### src/rtl/add_pipe_if.sv
// Handshake and data bundle for add_pipe: operation request in, flagged result out.
interface add_pipe_if #(
  parameter int unsigned WIDTH = 32
);
  logic             in_valid;
  logic             in_ready;
  logic [WIDTH-1:0] in_a;
  logic [WIDTH-1:0] in_b;
  logic             in_sub;
  logic             in_cin;
  logic             out_valid;
  logic             out_ready;
  logic [WIDTH-1:0] out_q;
  logic             out_carry;
  logic             out_ovf;
  logic             out_zero;
  logic             out_neg;

  modport slave (
    input  in_valid, in_a, in_b, in_sub, in_cin, out_ready,
    output in_ready, out_valid, out_q, out_carry, out_ovf, out_zero, out_neg
  );

  modport master (
    output in_valid, in_a, in_b, in_sub, in_cin, out_ready,
    input  in_ready, out_valid, out_q, out_carry, out_ovf, out_zero, out_neg
  );
endinterface

### src/rtl/add_pipe.sv
// Pipelined adder/subtractor: STAGES chunks of WIDTH/STAGES bits, one chunk per stage,
// carry rippling stage to stage; ALU flags registered alongside the final result.
module add_pipe #(
  parameter int unsigned WIDTH  = 32,
  parameter int unsigned STAGES = 4
) (
  input  logic       clk,
  input  logic       rst,
  add_pipe_if.slave  bus
);
  localparam int unsigned C = WIDTH / STAGES;

  logic              adv;
  logic [STAGES-1:0] vld_r;
  logic [STAGES-1:0] cy_r;
  logic [STAGES-1:0] cy_n;
  logic [WIDTH-1:0]  a_r [STAGES];
  logic [WIDTH-1:0]  b_r [STAGES];
  logic [WIDTH-1:0]  q_r [STAGES];
  logic [WIDTH-1:0]  a_n [STAGES];
  logic [WIDTH-1:0]  b_n [STAGES];
  logic [WIDTH-1:0]  q_n [STAGES];
  logic [C:0]        sum;
  logic              ovf_n, zero_n, neg_n;
  logic              ovf_r, zero_r, neg_r;

  // A single advance enable moves the whole pipe; a stalled output freezes every stage.
  assign adv          = !vld_r[STAGES-1] || bus.out_ready;
  assign bus.in_ready = adv;

  always_comb begin
    sum = '0;
    // Stage 0 takes the raw request; B is inverted and +1 injected for subtract.
    a_n[0] = bus.in_a;
    b_n[0] = bus.in_b ^ {WIDTH{bus.in_sub}};
    q_n[0] = '0;
    sum    = {1'b0, a_n[0][C-1:0]} + {1'b0, b_n[0][C-1:0]}
           + {{C{1'b0}}, (bus.in_sub | bus.in_cin)};
    q_n[0][C-1:0] = sum[C-1:0];
    cy_n[0]       = sum[C];
    for (int unsigned k = 1; k < STAGES; k++) begin
      a_n[k] = a_r[k-1];
      b_n[k] = b_r[k-1];
      q_n[k] = q_r[k-1];
      sum    = {1'b0, a_n[k][k*C +: C]} + {1'b0, b_n[k][k*C +: C]}
             + {{C{1'b0}}, cy_r[k-1]};
      q_n[k][k*C +: C] = sum[C-1:0];
      cy_n[k]          = sum[C];
    end
    neg_n  = q_n[STAGES-1][WIDTH-1];
    zero_n = (q_n[STAGES-1] == '0);
    ovf_n  = (a_n[STAGES-1][WIDTH-1] == b_n[STAGES-1][WIDTH-1])
          && (q_n[STAGES-1][WIDTH-1] != a_n[STAGES-1][WIDTH-1]);
  end

  always_ff @(posedge clk) begin
    if (rst) begin
      vld_r  <= '0;
      cy_r   <= '0;
      ovf_r  <= 1'b0;
      zero_r <= 1'b0;
      neg_r  <= 1'b0;
      for (int unsigned k = 0; k < STAGES; k++) begin
        a_r[k] <= '0;
        b_r[k] <= '0;
        q_r[k] <= '0;
      end
    end else if (adv) begin
      vld_r[0] <= bus.in_valid;
      for (int unsigned k = 1; k < STAGES; k++) begin
        vld_r[k] <= vld_r[k-1];
      end
      cy_r   <= cy_n;
      ovf_r  <= ovf_n;
      zero_r <= zero_n;
      neg_r  <= neg_n;
      for (int unsigned k = 0; k < STAGES; k++) begin
        a_r[k] <= a_n[k];
        b_r[k] <= b_n[k];
        q_r[k] <= q_n[k];
      end
    end
  end

  assign bus.out_valid = vld_r[STAGES-1];
  assign bus.out_q     = q_r[STAGES-1];
  assign bus.out_carry = cy_r[STAGES-1];
  assign bus.out_ovf   = ovf_r;
  assign bus.out_zero  = zero_r;
  assign bus.out_neg   = neg_r;
endmodule
### src/flat_wrapper.sv
// flat-port wrapper written by rule: the top's interface ports become plain ports
module add_pipe_flat 
#(
  parameter int unsigned WIDTH  = 32,
  parameter int unsigned STAGES = 4
)
  (clk, rst, bus_in_valid, bus_in_a, bus_in_b, bus_in_sub, bus_in_cin, bus_out_ready, bus_in_ready, bus_out_valid, bus_out_q, bus_out_carry, bus_out_ovf, bus_out_zero, bus_out_neg);
  add_pipe_if #(.WIDTH(WIDTH)) bus_i ();
  input  logic clk;
  input  logic rst;
  input wire logic [$bits(bus_i.in_valid)-1:0] bus_in_valid;
  input wire logic [$bits(bus_i.in_a)-1:0] bus_in_a;
  input wire logic [$bits(bus_i.in_b)-1:0] bus_in_b;
  input wire logic [$bits(bus_i.in_sub)-1:0] bus_in_sub;
  input wire logic [$bits(bus_i.in_cin)-1:0] bus_in_cin;
  input wire logic [$bits(bus_i.out_ready)-1:0] bus_out_ready;
  output wire logic [$bits(bus_i.in_ready)-1:0] bus_in_ready;
  output wire logic [$bits(bus_i.out_valid)-1:0] bus_out_valid;
  output wire logic [$bits(bus_i.out_q)-1:0] bus_out_q;
  output wire logic [$bits(bus_i.out_carry)-1:0] bus_out_carry;
  output wire logic [$bits(bus_i.out_ovf)-1:0] bus_out_ovf;
  output wire logic [$bits(bus_i.out_zero)-1:0] bus_out_zero;
  output wire logic [$bits(bus_i.out_neg)-1:0] bus_out_neg;
  assign bus_i.in_valid = bus_in_valid;
  assign bus_i.in_a = bus_in_a;
  assign bus_i.in_b = bus_in_b;
  assign bus_i.in_sub = bus_in_sub;
  assign bus_i.in_cin = bus_in_cin;
  assign bus_i.out_ready = bus_out_ready;
  assign bus_in_ready = bus_i.in_ready;
  assign bus_out_valid = bus_i.out_valid;
  assign bus_out_q = bus_i.out_q;
  assign bus_out_carry = bus_i.out_carry;
  assign bus_out_ovf = bus_i.out_ovf;
  assign bus_out_zero = bus_i.out_zero;
  assign bus_out_neg = bus_i.out_neg;
  add_pipe #(.WIDTH(WIDTH), .STAGES(STAGES)) u_core (.clk(clk), .rst(rst), .bus(bus_i));
endmodule
### config.mk
export PLATFORM = asap7
export DESIGN_NAME = add_pipe_flat
export DESIGN_NICKNAME = d
export VERILOG_FILES = /design/src/rtl/add_pipe_if.sv /design/src/rtl/add_pipe.sv /design/src/flat_wrapper.sv
export SDC_FILE = /design/constraint.sdc
export NUM_CORES = 1
export LEC_CHECK = 0
export BUFFER_PORTS_ARGS = -buffer_cell BUFx3_ASAP7_75t_R
export CAP_MARGIN = 20
export CORE_ASPECT_RATIO = 1.25
export CORE_UTILIZATION = 34
export CORNER = BC
export CTS_CLUSTER_DIAMETER = 15
export DETAILED_ROUTE_END_ITERATION = 8
export PLACE_DENSITY = 0.54
export SLEW_MARGIN = 10
export SYNTH_ARGS = -nofsm -noshare
export SYNTH_HDL_FRONTEND = slang
export SYNTH_SLANG_ARGS = --single-unit
### constraint.sdc
# times in ps, capacitances in fF
create_clock -name clk -period 480 [get_ports clk]
set_input_delay 72 -clock clk [delete_from_list [all_inputs] [get_ports clk]]
set_output_delay 72 -clock clk [all_outputs]
set_load 3 [all_outputs]
==> reports/metrics.cfg, run 1 <==
[outcome]
run_status = completed

[global_routing]
number_of_global_route_vias_before_repair = 7228
grt.overflow.total = 0
gr-usage-m3_pct = 11.9
grt_util_m2_pct = 15.5
global_route.peak_usage_layer = M2
grt_pass1_wl_um = 3790
gr-usage-all-layers_pct = 6.44
grt_max_degree = 172
globalRoutem4Util_pct = 2.08

[routing]
route.antenna.remaining_nets = 0
remaining_drc_errors = 0
wl_um = 2390
vias = 7873
drtPass1Iterations = 4
drt_iter0_drc = 251
routed_via_density = 6.67
route.detailed.wl_per_inst_um = 2.02

[critical_path]
crit_path_max_fanout = 87
crit_chain = NOR2x2 > INVx4 > BUFx6f > NAND2x1 > NOR2x1 > AO221x1
cp.arrival_ps = 393
worst-setup-path-type = reg2reg
type_of_origin_of_the_critical_path = register
critical_path.endpoint_type = register
reg2regPathDepth = 6
slowest_stage = NAND2x1
cp_slowest_stage_delay_ps = 62
critPathRequiredTime_ps = 536

[placement]
place_worst_setup_slack_ps = 105
estimated_wirelength_of_the_detail_placed_design_um = 1690
gpl.final_weighted_congestion = 0.531
portBuffers = 107

[cts]
root_buffer = BUFx8
worst_skew_pair.late_latency_ps = 62
cts-root-to-sink-buffers = 2
post_cts_hold_buffer_count = 0
h_tree_depth = 4
postCtsResizedCells = 0
worst_setup_hold_path_clk_slew_ps = 12
clkSinkCount = 187
post_cts.repair.setup_buffers = 0
cts_inserted_buffers = 17
tritoncts_clock_tree = built

[logic_synthesis]
seq_area_frac_synth_pct = 42.2
synth.lib_cells_used.distinct = 40
yosys_register_bits = 187
syn_avg_cell_area_sq_um = 0.138
synthesis.nets = 1019
synth.area.top_cells = DFFHQNx1 42%, OA211x2 16%, NAND2x1 10%, XNOR2x2 6.0%, INVx1 4.2%
synthDominantCellAreaShare_pct = 42.2
yosys.area.top_type = DFFHQNx1
synth-warning-count = 1
synth_area_sq_um = 129
syn-instance-count = 939

[timing]
min_period_ps = 338
worst_clock_skew_ps = 5.99
finalMaxSlewViolations = 0
layout_setup_ws_ps = 142
finalSetupTns_ps = 0
tightestPinTransition_ps = 159
timing.final.hold_violations = 0
layout_worst_path_cycle_share_pct = 70.4
setup_violations = 0
fmax_mhz = 2960
grt_setup_unrepaired = no
slew-limit-headroom_pct = 50.2

[floorplan]
initial_core_utilization_pct = 34.4
die_h_um = 23.8
core-area_sq_um = 376
floorplan.die.width_um = 19.4
top_level_ports = 108
die-area_sq_um = 463
std_cell_rows = 80

[pwr]
vdd_drop_max_v = 0.00405
power-per-cell-area_nw_per_um2 = 11300
cellLeakagePower_nw = 101

[layout]
final_core_util_pct = 39.5
insertedDiodeCount = 0
post_route_cells_drive_above_1_share_pct = 46.4
area_delta_synth_final_pct = 14.7
layout.cells.most_common_list = 187 x DFFHQNx1, 177 x OA211x2, 154 x NAND2x1, 125 x INVx1, 112 x BUFx3
finish.net_count = 1088
layout.cells.most_common = DFFHQNx1

[worst_hold_path]
timing.hold.worst_path_depth = 2
hp-class = in2reg

[run]
max-cap-violations = 0

==> critical path: cells and delay by family (launching register included) <==
family	cells	cell delay [ps]
AO/OA/AOI/OAI	1	24
buffers and inverters	2	101
flip-flops	1	48
AND/OR/NAND/NOR	3	139
==> synth_stat cells <==
library cell / instances
AND2x2: 11
AND3x1: 2
AND4x1: 6
AND5x1: 5
AO211x2: 1
AO21x1: 16
AO21x2: 1
AO221x1: 1
AO22x1: 4
AO22x2: 2
AOI211x1: 1
AOI21x1: 7
AOI221x1: 1
BUFx2: 62
BUFx3: 1
BUFx6f: 1
DFFHQNx1: 187
FAx1: 10
INVx1: 125
INVx2: 2
MAJx2: 25
NAND2x1: 154
NAND3x1: 1
NOR2x1: 8
NOR2x2: 1
OA211x2: 177
OA21x2: 3
OA221x2: 2
OA222x2: 1
OA22x2: 3
OA31x2: 1
OAI22x1: 7
OR2x2: 26
OR3x1: 6
OR4x1: 2
OR5x1: 1
XNOR2x1: 2
XNOR2x2: 48
XOR2x1: 1
XOR2x2: 24
==> registers in the layout, indices dropped and copies added, names as in the netlist <==
name                 flops
u_core.cy_r              4
u_core.a_r              48
u_core.bus.out_zero      1
u_core.vld_r             4
u_core.b_r              48
u_core.bus.out_neg       1
u_core.bus.out_ovf       1
u_core.q_r              80
==> path summary, 6_finish.rpt <==
| path | slack (ps) | endpoint | startpoint |
|---|---|---|---|
| worst max-delay path | 142 | u_core.q_r[0][7] | u_core.vld_r[3] |
| worst min-delay path | 21 | u_core.vld_r[3] | rst |
| worst max register to register | 142 | u_core.q_r[0][7] | u_core.vld_r[3] |
| worst min register to register | 36 | u_core.cy_r[2] | u_core.cy_r[2] |
==> layer usage <==
metal | up-vias | wire [um]
M7 | - | 0
M6 | 0 | 0
M5 | 0 | 67
M4 | 57 | 146
M3 | 278 | 1090
M2 | 4283 | 1080
M1 | 3255 | -
==> report_power, final <==
part | switching (mW) | internal [mW] | total [mW]
sequential | 0.0375 | 0.654 | 0.692
clock | 0.268 | 0.447 | 0.715
combinational | 0.105 | 0.158 | 0.263
==> layout make-up <==
cell class	count	area, sq um
clock buffer	23	7.16
tap	160	4.67
timing repair buffer	114	10.1
inverter	127	5.61
fill	1764	227
clock inverter	9	1.79
sequential	187	54.5
multi-input combinational	561	64.5
==> per-stage QoR <==
stage	power [mW]	instance area (sq um)	hold slack [ps]	std cells
after floorplan	0.922	129	34.4	939
after global placement	0.973	139	35.5	1149
after detailed placement	0.974	139	35.6	1149
after CTS	1.68	148	17.9	1181
after global routing	1.72	148	16.8	1181
final	1.67	148	21.5	1181
==> cell families (layout without fill, tap and decap cells) <==
family / after synthesis / in the layout / share of synthesized area (%)
DFF: 187 / 187 / 42.2
adders and majority gates: 35 / 35 / 4.11
xor gates and xnor gates: 75 / 75 / 9.33
buffers and inverters: 191 / 273 / 7.99
and+or+nand+nor: 223 / 223 / 15.4
AOI/OAI and AO/OA: 228 / 228 / 21.0
Note: power is estimated with default switching activity, not from simulation.
==> inputs of run 2 (changes only) <==
==> constraint.sdc (replaced) <==
# times in ps, capacitances in fF
create_clock -name clk -period 346 [get_ports clk]
set_input_delay 51.9 -clock clk [delete_from_list [all_inputs] [get_ports clk]]
set_output_delay 51.9 -clock clk [all_outputs]
set_load 3 [all_outputs]
==> reports/metrics.cfg, run 2 (synthesis gave the netlist of run 1 again) <==
[critical_path]
crit_path_max_fanout = 103  ; +18%
worst-setup-path-type = reg2out
reg2regPathDepth = 11  ; +5
r2r_start = u_core.cy_r[2]
type_of_origin_of_the_critical_path = register
crit-reg2reg-capture = u_core.bus.out_zero
worst-r2r-setup-slack_ps = 70  ; -73 ps
critPathRequiredTime_ps = 294  ; -242 ps
cp.arrival_ps = 239  ; -154 ps
critical_path.endpoint_type = primary output

[cts]
cts_inserted_buffers = 17  ; unchanged
tritoncts_clock_tree = built
worst_setup_hold_path_clk_slew_ps = 12  ; about the same
cts-root-to-sink-buffers = 2  ; unchanged
post_cts.repair.setup_buffers = 0  ; unchanged
post_cts_hold_buffer_count = 0  ; unchanged
worst_skew_pair.late_latency_ps = 71  ; +9 ps
h_tree_depth = 4  ; unchanged
postCtsResizedCells = 0  ; unchanged
clkSinkCount = 187  ; unchanged
root_buffer = BUFx8

[worst_hold_path]
hold_path_startpoint = bus_in_a[31]
worstHoldEndpoint = u_core.a_r[0][31]
timing.hold.worst_path_depth = 2  ; unchanged
hp-class = in2reg

[timing]
min_period_ps = 291
finalSetupTns_ps = 0  ; unchanged
slew-limit-headroom_pct = 36.3  ; -14 points
fmax_mhz = 3440
timing.final.hold_violations = 0  ; unchanged
setup_violations = 0  ; unchanged
grt_setup_unrepaired = no
tightestPinTransition_ps = 204  ; +44.5 ps
layout_worst_path_cycle_share_pct = 84.1
finalMaxSlewViolations = 0  ; unchanged
worst_clock_skew_ps = 15.4  ; +9.36 ps

[routing]
drt_iter0_drc = 241  ; -4.0%
routed_via_density = 6.64  ; -0.34%
drtPass1Iterations = 5  ; +1
remaining_drc_errors = 0  ; unchanged
route.detailed.wl_per_inst_um = 2.00  ; -1.1%
vias = 7846  ; -0.34%
route.antenna.remaining_nets = 0  ; unchanged
wl_um = 2360  ; -1.1%

[layout]
layout.cells.most_common_list = 187 x DFFHQNx1, 177 x OA211x2, 154 x NAND2x1, 125 x INVx1, 110 x BUFx3
largest_register_ffs = 80  ; unchanged
post_route_cells_drive_above_1_share_pct = 46.4  ; unchanged
area_delta_synth_final_pct = 13.5
layout.filler_cells = 1764  ; unchanged
top_register = u_core.q_r
insertedDiodeCount = 0  ; unchanged
layout.cells.most_common = DFFHQNx1
finish.net_count = 1088  ; unchanged
finalInstanceArea_sq_um = 147  ; -1.0%
layout_top_registers = u_core.q_r (80), u_core.a_r (48), u_core.b_r (48)

[floorplan]
core-area_sq_um = 376  ; unchanged
die_h_um = 23.8  ; unchanged
std_cell_rows = 80  ; unchanged
floorplan.die.width_um = 19.4  ; unchanged
top_level_ports = 108  ; unchanged
initial_core_utilization_pct = 34.4  ; unchanged
die-area_sq_um = 463  ; unchanged

[placement]
portBuffers = 107  ; unchanged
estimated_wirelength_of_the_detail_placed_design_um = 1660  ; -1.7%
dpl-instance-area_sq_um = 140  ; about the same
gpl.final_weighted_congestion = 0.527  ; -0.77%

[outcome]
run_status = completed

[global_routing]
grt_pass1_wl_um = 3760  ; -0.87%
grt.overflow.total = 0  ; unchanged
gr-usage-all-layers_pct = 6.35  ; -0.091 points
number_of_global_route_vias_before_repair = 7178  ; -0.69%
grt_max_degree = 172  ; unchanged

[pwr]
power-per-cell-area_nw_per_um2 = 15200  ; +35%
cellLeakagePower_nw = 101  ; -0.71%
vdd_drop_max_v = 0.00554  ; +37%

[run]
max-cap-violations = 0  ; unchanged

run 2: power breakdown:
group	internal, mW	leakage [nW]	switching [mW]
combinational	0.221	63.4	0.147
sequential	0.908	30.3	0.0505
clock	0.566	7.09	0.346
total	1.69	101	0.544
run 2: worst max path at each step:
stage	slack, ps	end	startpoint	depth (start not counted)
after floorplan	3	u_core.cy_r[0]	bus_in_sub	13
after global placement	48	u_core.cy_r[0]	bus_in_sub	11
after detailed placement	44	u_core.cy_r[0]	bus_in_sub	11
after CTS	61	bus_in_ready	u_core.vld_r[3]	4
after global routing	49	bus_in_ready	u_core.vld_r[3]	4
final	55	bus_in_ready	u_core.vld_r[3]	4
run 2: layer usage:
metal | part of all wire, % | track usage (%) | wire, um
M5 | 2.9 | 2.07 | 68
M6 | 0 | 0 | 0
M4 | 6.4 | 1.97 | 152
M7 | 0 | 0 | 0
M3 | 47 | 11.7 | 1100
M2 | 44 | 15.4 | 1040
run 2: per-stage QoR:
step / instances / utilization, % / hold WS, ps / power [mW] / setup slack, ps
after floorplan: 939 / - / 34.4 / 1.28 / 2.67
after global placement: 1149 / 37.1 / 35.2 / 1.35 / 47.6
after detailed placement: 1149 / 37.1 / 35.6 / 1.35 / 43.9
after CTS: 1181 / 39.1 / 0.631 / 2.25 / 61.3
after global routing: 1181 / 39.1 / 0.116 / 2.30 / 49.1
final: 1181 / 39.1 / 1.81 / 2.24 / 55.0
run 2: critical path, cell delays in order, from the launching register on:
cell	delay [ps]
DFFHQNx1	50
NOR2x2	19
INVx4	9
BUFx6f	39
BUFx3	31
run 2: layout make-up:
cell class	count	area, sq um	share of cell area, %
Clock buffer	27	6.82	4.65
Inverter	127	5.61	3.82
Clock inverter	5	0.525	0.357
Timing Repair Buffer	114	10.2	6.95
Sequential cell	187	54.5	37.1
Tap cell	160	4.67	3.18
Multi-Input combinational cell	561	64.5	43.9
==> inputs of run 3 (changes only) <==
==> constraint.sdc (replaced) <==
# times in ps, capacitances in fF
create_clock -name clk -period 295 [get_ports clk]
set_input_delay 44.25 -clock clk [delete_from_list [all_inputs] [get_ports clk]]
set_output_delay 44.25 -clock clk [all_outputs]
set_load 3 [all_outputs]
==> reports/metrics.cfg, run 3 (synthesis gave the netlist of run 1 again) <==
[layout]
post_route_cells_drive_above_1_share_pct = 46.9  ; +0.47 points
layout_top_registers = u_core.q_r (80), u_core.a_r (48), u_core.b_r (48)
multiInputGateArea_sq_um = 64.5  ; unchanged
area_delta_synth_final_pct = 14.3
top_register = u_core.q_r
finish.net_count = 1098  ; +0.92%
ff_latch_area_sq_um = 54.5  ; unchanged
largest_register_ffs = 80  ; unchanged
final-instance-count-excl-fill = 1190  ; +0.76%
insertedDiodeCount = 0  ; unchanged
layout.cells.most_common = DFFHQNx1
layout.cells.most_common_list = 187 x DFFHQNx1, 177 x OA211x2, 154 x NAND2x1, 125 x INVx1, 113 x BUFx3
layout.filler_cells = 1808  ; +2.5%
final_core_util_pct = 39.4  ; +0.27 points

[critical_path]
critical_path.endpoint_type = primary output
worst-setup-path-type = reg2out
crit_path_max_fanout = 119  ; +16%
type_of_origin_of_the_critical_path = register
r2r_start = u_core.cy_r[2]
cp.arrival_ps = 240  ; about the same
critPathRequiredTime_ps = 251  ; -43 ps
crit_path_start = u_core.vld_r[3]

[pwr]
cellLeakagePower_nw = 101  ; +0.56%
power-per-cell-area_nw_per_um2 = 17900  ; +17%
power_mw = 2.64  ; +18%
vdd_drop_max_v = 0.00651  ; +18%

[routing]
route.antenna.remaining_nets = 0  ; unchanged
route.detailed.wl_per_inst_um = 1.99  ; -0.42%
drtPass1Iterations = 4  ; -1
wl_m2_um = 1070  ; +3.1%
wl_m3_um = 1110  ; +1.0%
drt_iter0_drc = 193  ; -20%
routed_via_density = 6.65  ; +0.14%
remaining_drc_errors = 0  ; unchanged
wl_um = 2370  ; +0.34%
vias = 7917  ; +0.90%
wl_m4_um = 125  ; -18%

[placement]
gpl.final_weighted_congestion = 0.515  ; -2.3%
place_inst = 1151  ; +0.17%
estimated_wirelength_of_the_detail_placed_design_um = 1660  ; +0.42%
portBuffers = 107  ; unchanged
place_worst_setup_slack_ps = 9.25  ; -34.7 ps

[timing]
finalMaxSlewViolations = 0  ; unchanged
layout_setup_ws_ps = 10.9  ; -44.1 ps
timing.final.hold_violations = 0  ; unchanged
slew-limit-headroom_pct = 41.4  ; +5.1 points
layout_worst_path_cycle_share_pct = 96.3
fin_hold_ws_ps = 0.691  ; -1.12 ps
setup_violations = 0  ; unchanged
tightestPinTransition_ps = 188  ; -16.2 ps
grt_setup_unrepaired = no
worst_clock_skew_ps = 7.62  ; -7.73 ps
min_period_ps = 284
fmax_mhz = 3520

[outcome]
run_status = completed

[floorplan]
die-area_sq_um = 463  ; unchanged
die_h_um = 23.8  ; unchanged
std_cell_rows = 80  ; unchanged
top_level_ports = 108  ; unchanged
floorplan.die.width_um = 19.4  ; unchanged
core-area_sq_um = 376  ; unchanged
initial_core_utilization_pct = 34.4  ; unchanged

[cts]
cts-root-to-sink-buffers = 2  ; unchanged
worst_skew_pair.late_latency_ps = 62  ; -9 ps
postCtsResizedCells = 0  ; unchanged
h_tree_depth = 4  ; unchanged
root_buffer = BUFx8
clkSinkCount = 187  ; unchanged
worst_setup_hold_path_clk_slew_ps = 11  ; about the same
cts_inserted_buffers = 17  ; unchanged
tritoncts_clock_tree = built
post_cts.repair.setup_buffers = 0  ; unchanged

[global_routing]
grt_pass1_wl_um = 3720  ; -1.0%
gr-usage-all-layers_pct = 6.28  ; -0.070 points
grt.overflow.total = 0  ; unchanged
number_of_global_route_vias_before_repair = 7249  ; +0.99%
grt_max_degree = 172  ; unchanged

[run]
max-cap-violations = 0  ; unchanged

[worst_hold_path]
hold_path_startpoint = bus_in_a[19]
hp-class = in2reg

run 3: cell types whose count changed in the layout (fill, tap and decap cells not counted), moves of 2 or more:
cell / before / now
BUFx2: 2 / 9
BUFx3: 110 / 113
INVx5: 1 / 3
INVx6: 3 / 0
run 3: path summary, 6_finish.rpt:
path	endpoint	slack, ps	cells past startpoint
max	bus_in_ready	11	4
min	u_core.a_r[0][19]	0.7	2
max reg2reg	u_core.bus.out_zero	25	11
min reg2reg	u_core.cy_r[1]	35	1
run 3: layout make-up:
cell class | count | share of cell area (%)
clock buffer | 26 | 4.70
clock inverter | 5 | 0.473
inverter | 127 | 3.80
multi-input combinational | 561 | 43.6
sequential | 187 | 36.9
tap | 160 | 3.16
timing repair buffer | 124 | 7.38
run 3: repair_timing:
action / 4_1_cts / 5_1_grt
endpoints found under the hold margin: 7 / 2
hold buffers: 6 / 2
endpoints found under the setup margin: 0 / 0
run 3: where the power goes:
| group | leakage (nW) | internal (mW) | switching [mW] |
|---|---|---|---|
| clock network | 7.24 | 0.676 | 0.408 |
| registers | 30.3 | 1.06 | 0.0593 |
| logic | 63.8 | 0.261 | 0.173 |
| total | 101 | 2.00 | 0.641 |
run 3: worst max-delay path, cell delays in order, from the launching register on:
cell and delay [ps]:
DFFHQNx1 50, NOR2x2 20, INVx4 9, BUFx6f 42, BUFx3 32
run 3: metal layers:
layer | share of wire, % | GRT usage, %
M7 | 0 | 0
M6 | 0 | 0
M5 | 2.4 | 1.70
M4 | 5.3 | 1.92
M3 | 47 | 12.2
M2 | 45 | 14.9
run 3: stage by stage:
| stage | instance area [sq um] | TNS, ps |
|---|---|---|
| final | 148 | 0 |
| after global routing | 148 | 0 |
| after CTS | 148 | 0 |
| after detailed placement | 140 | 0 |
| after global placement | 140 | 0 |
| after floorplan | 130 | -24.7 |
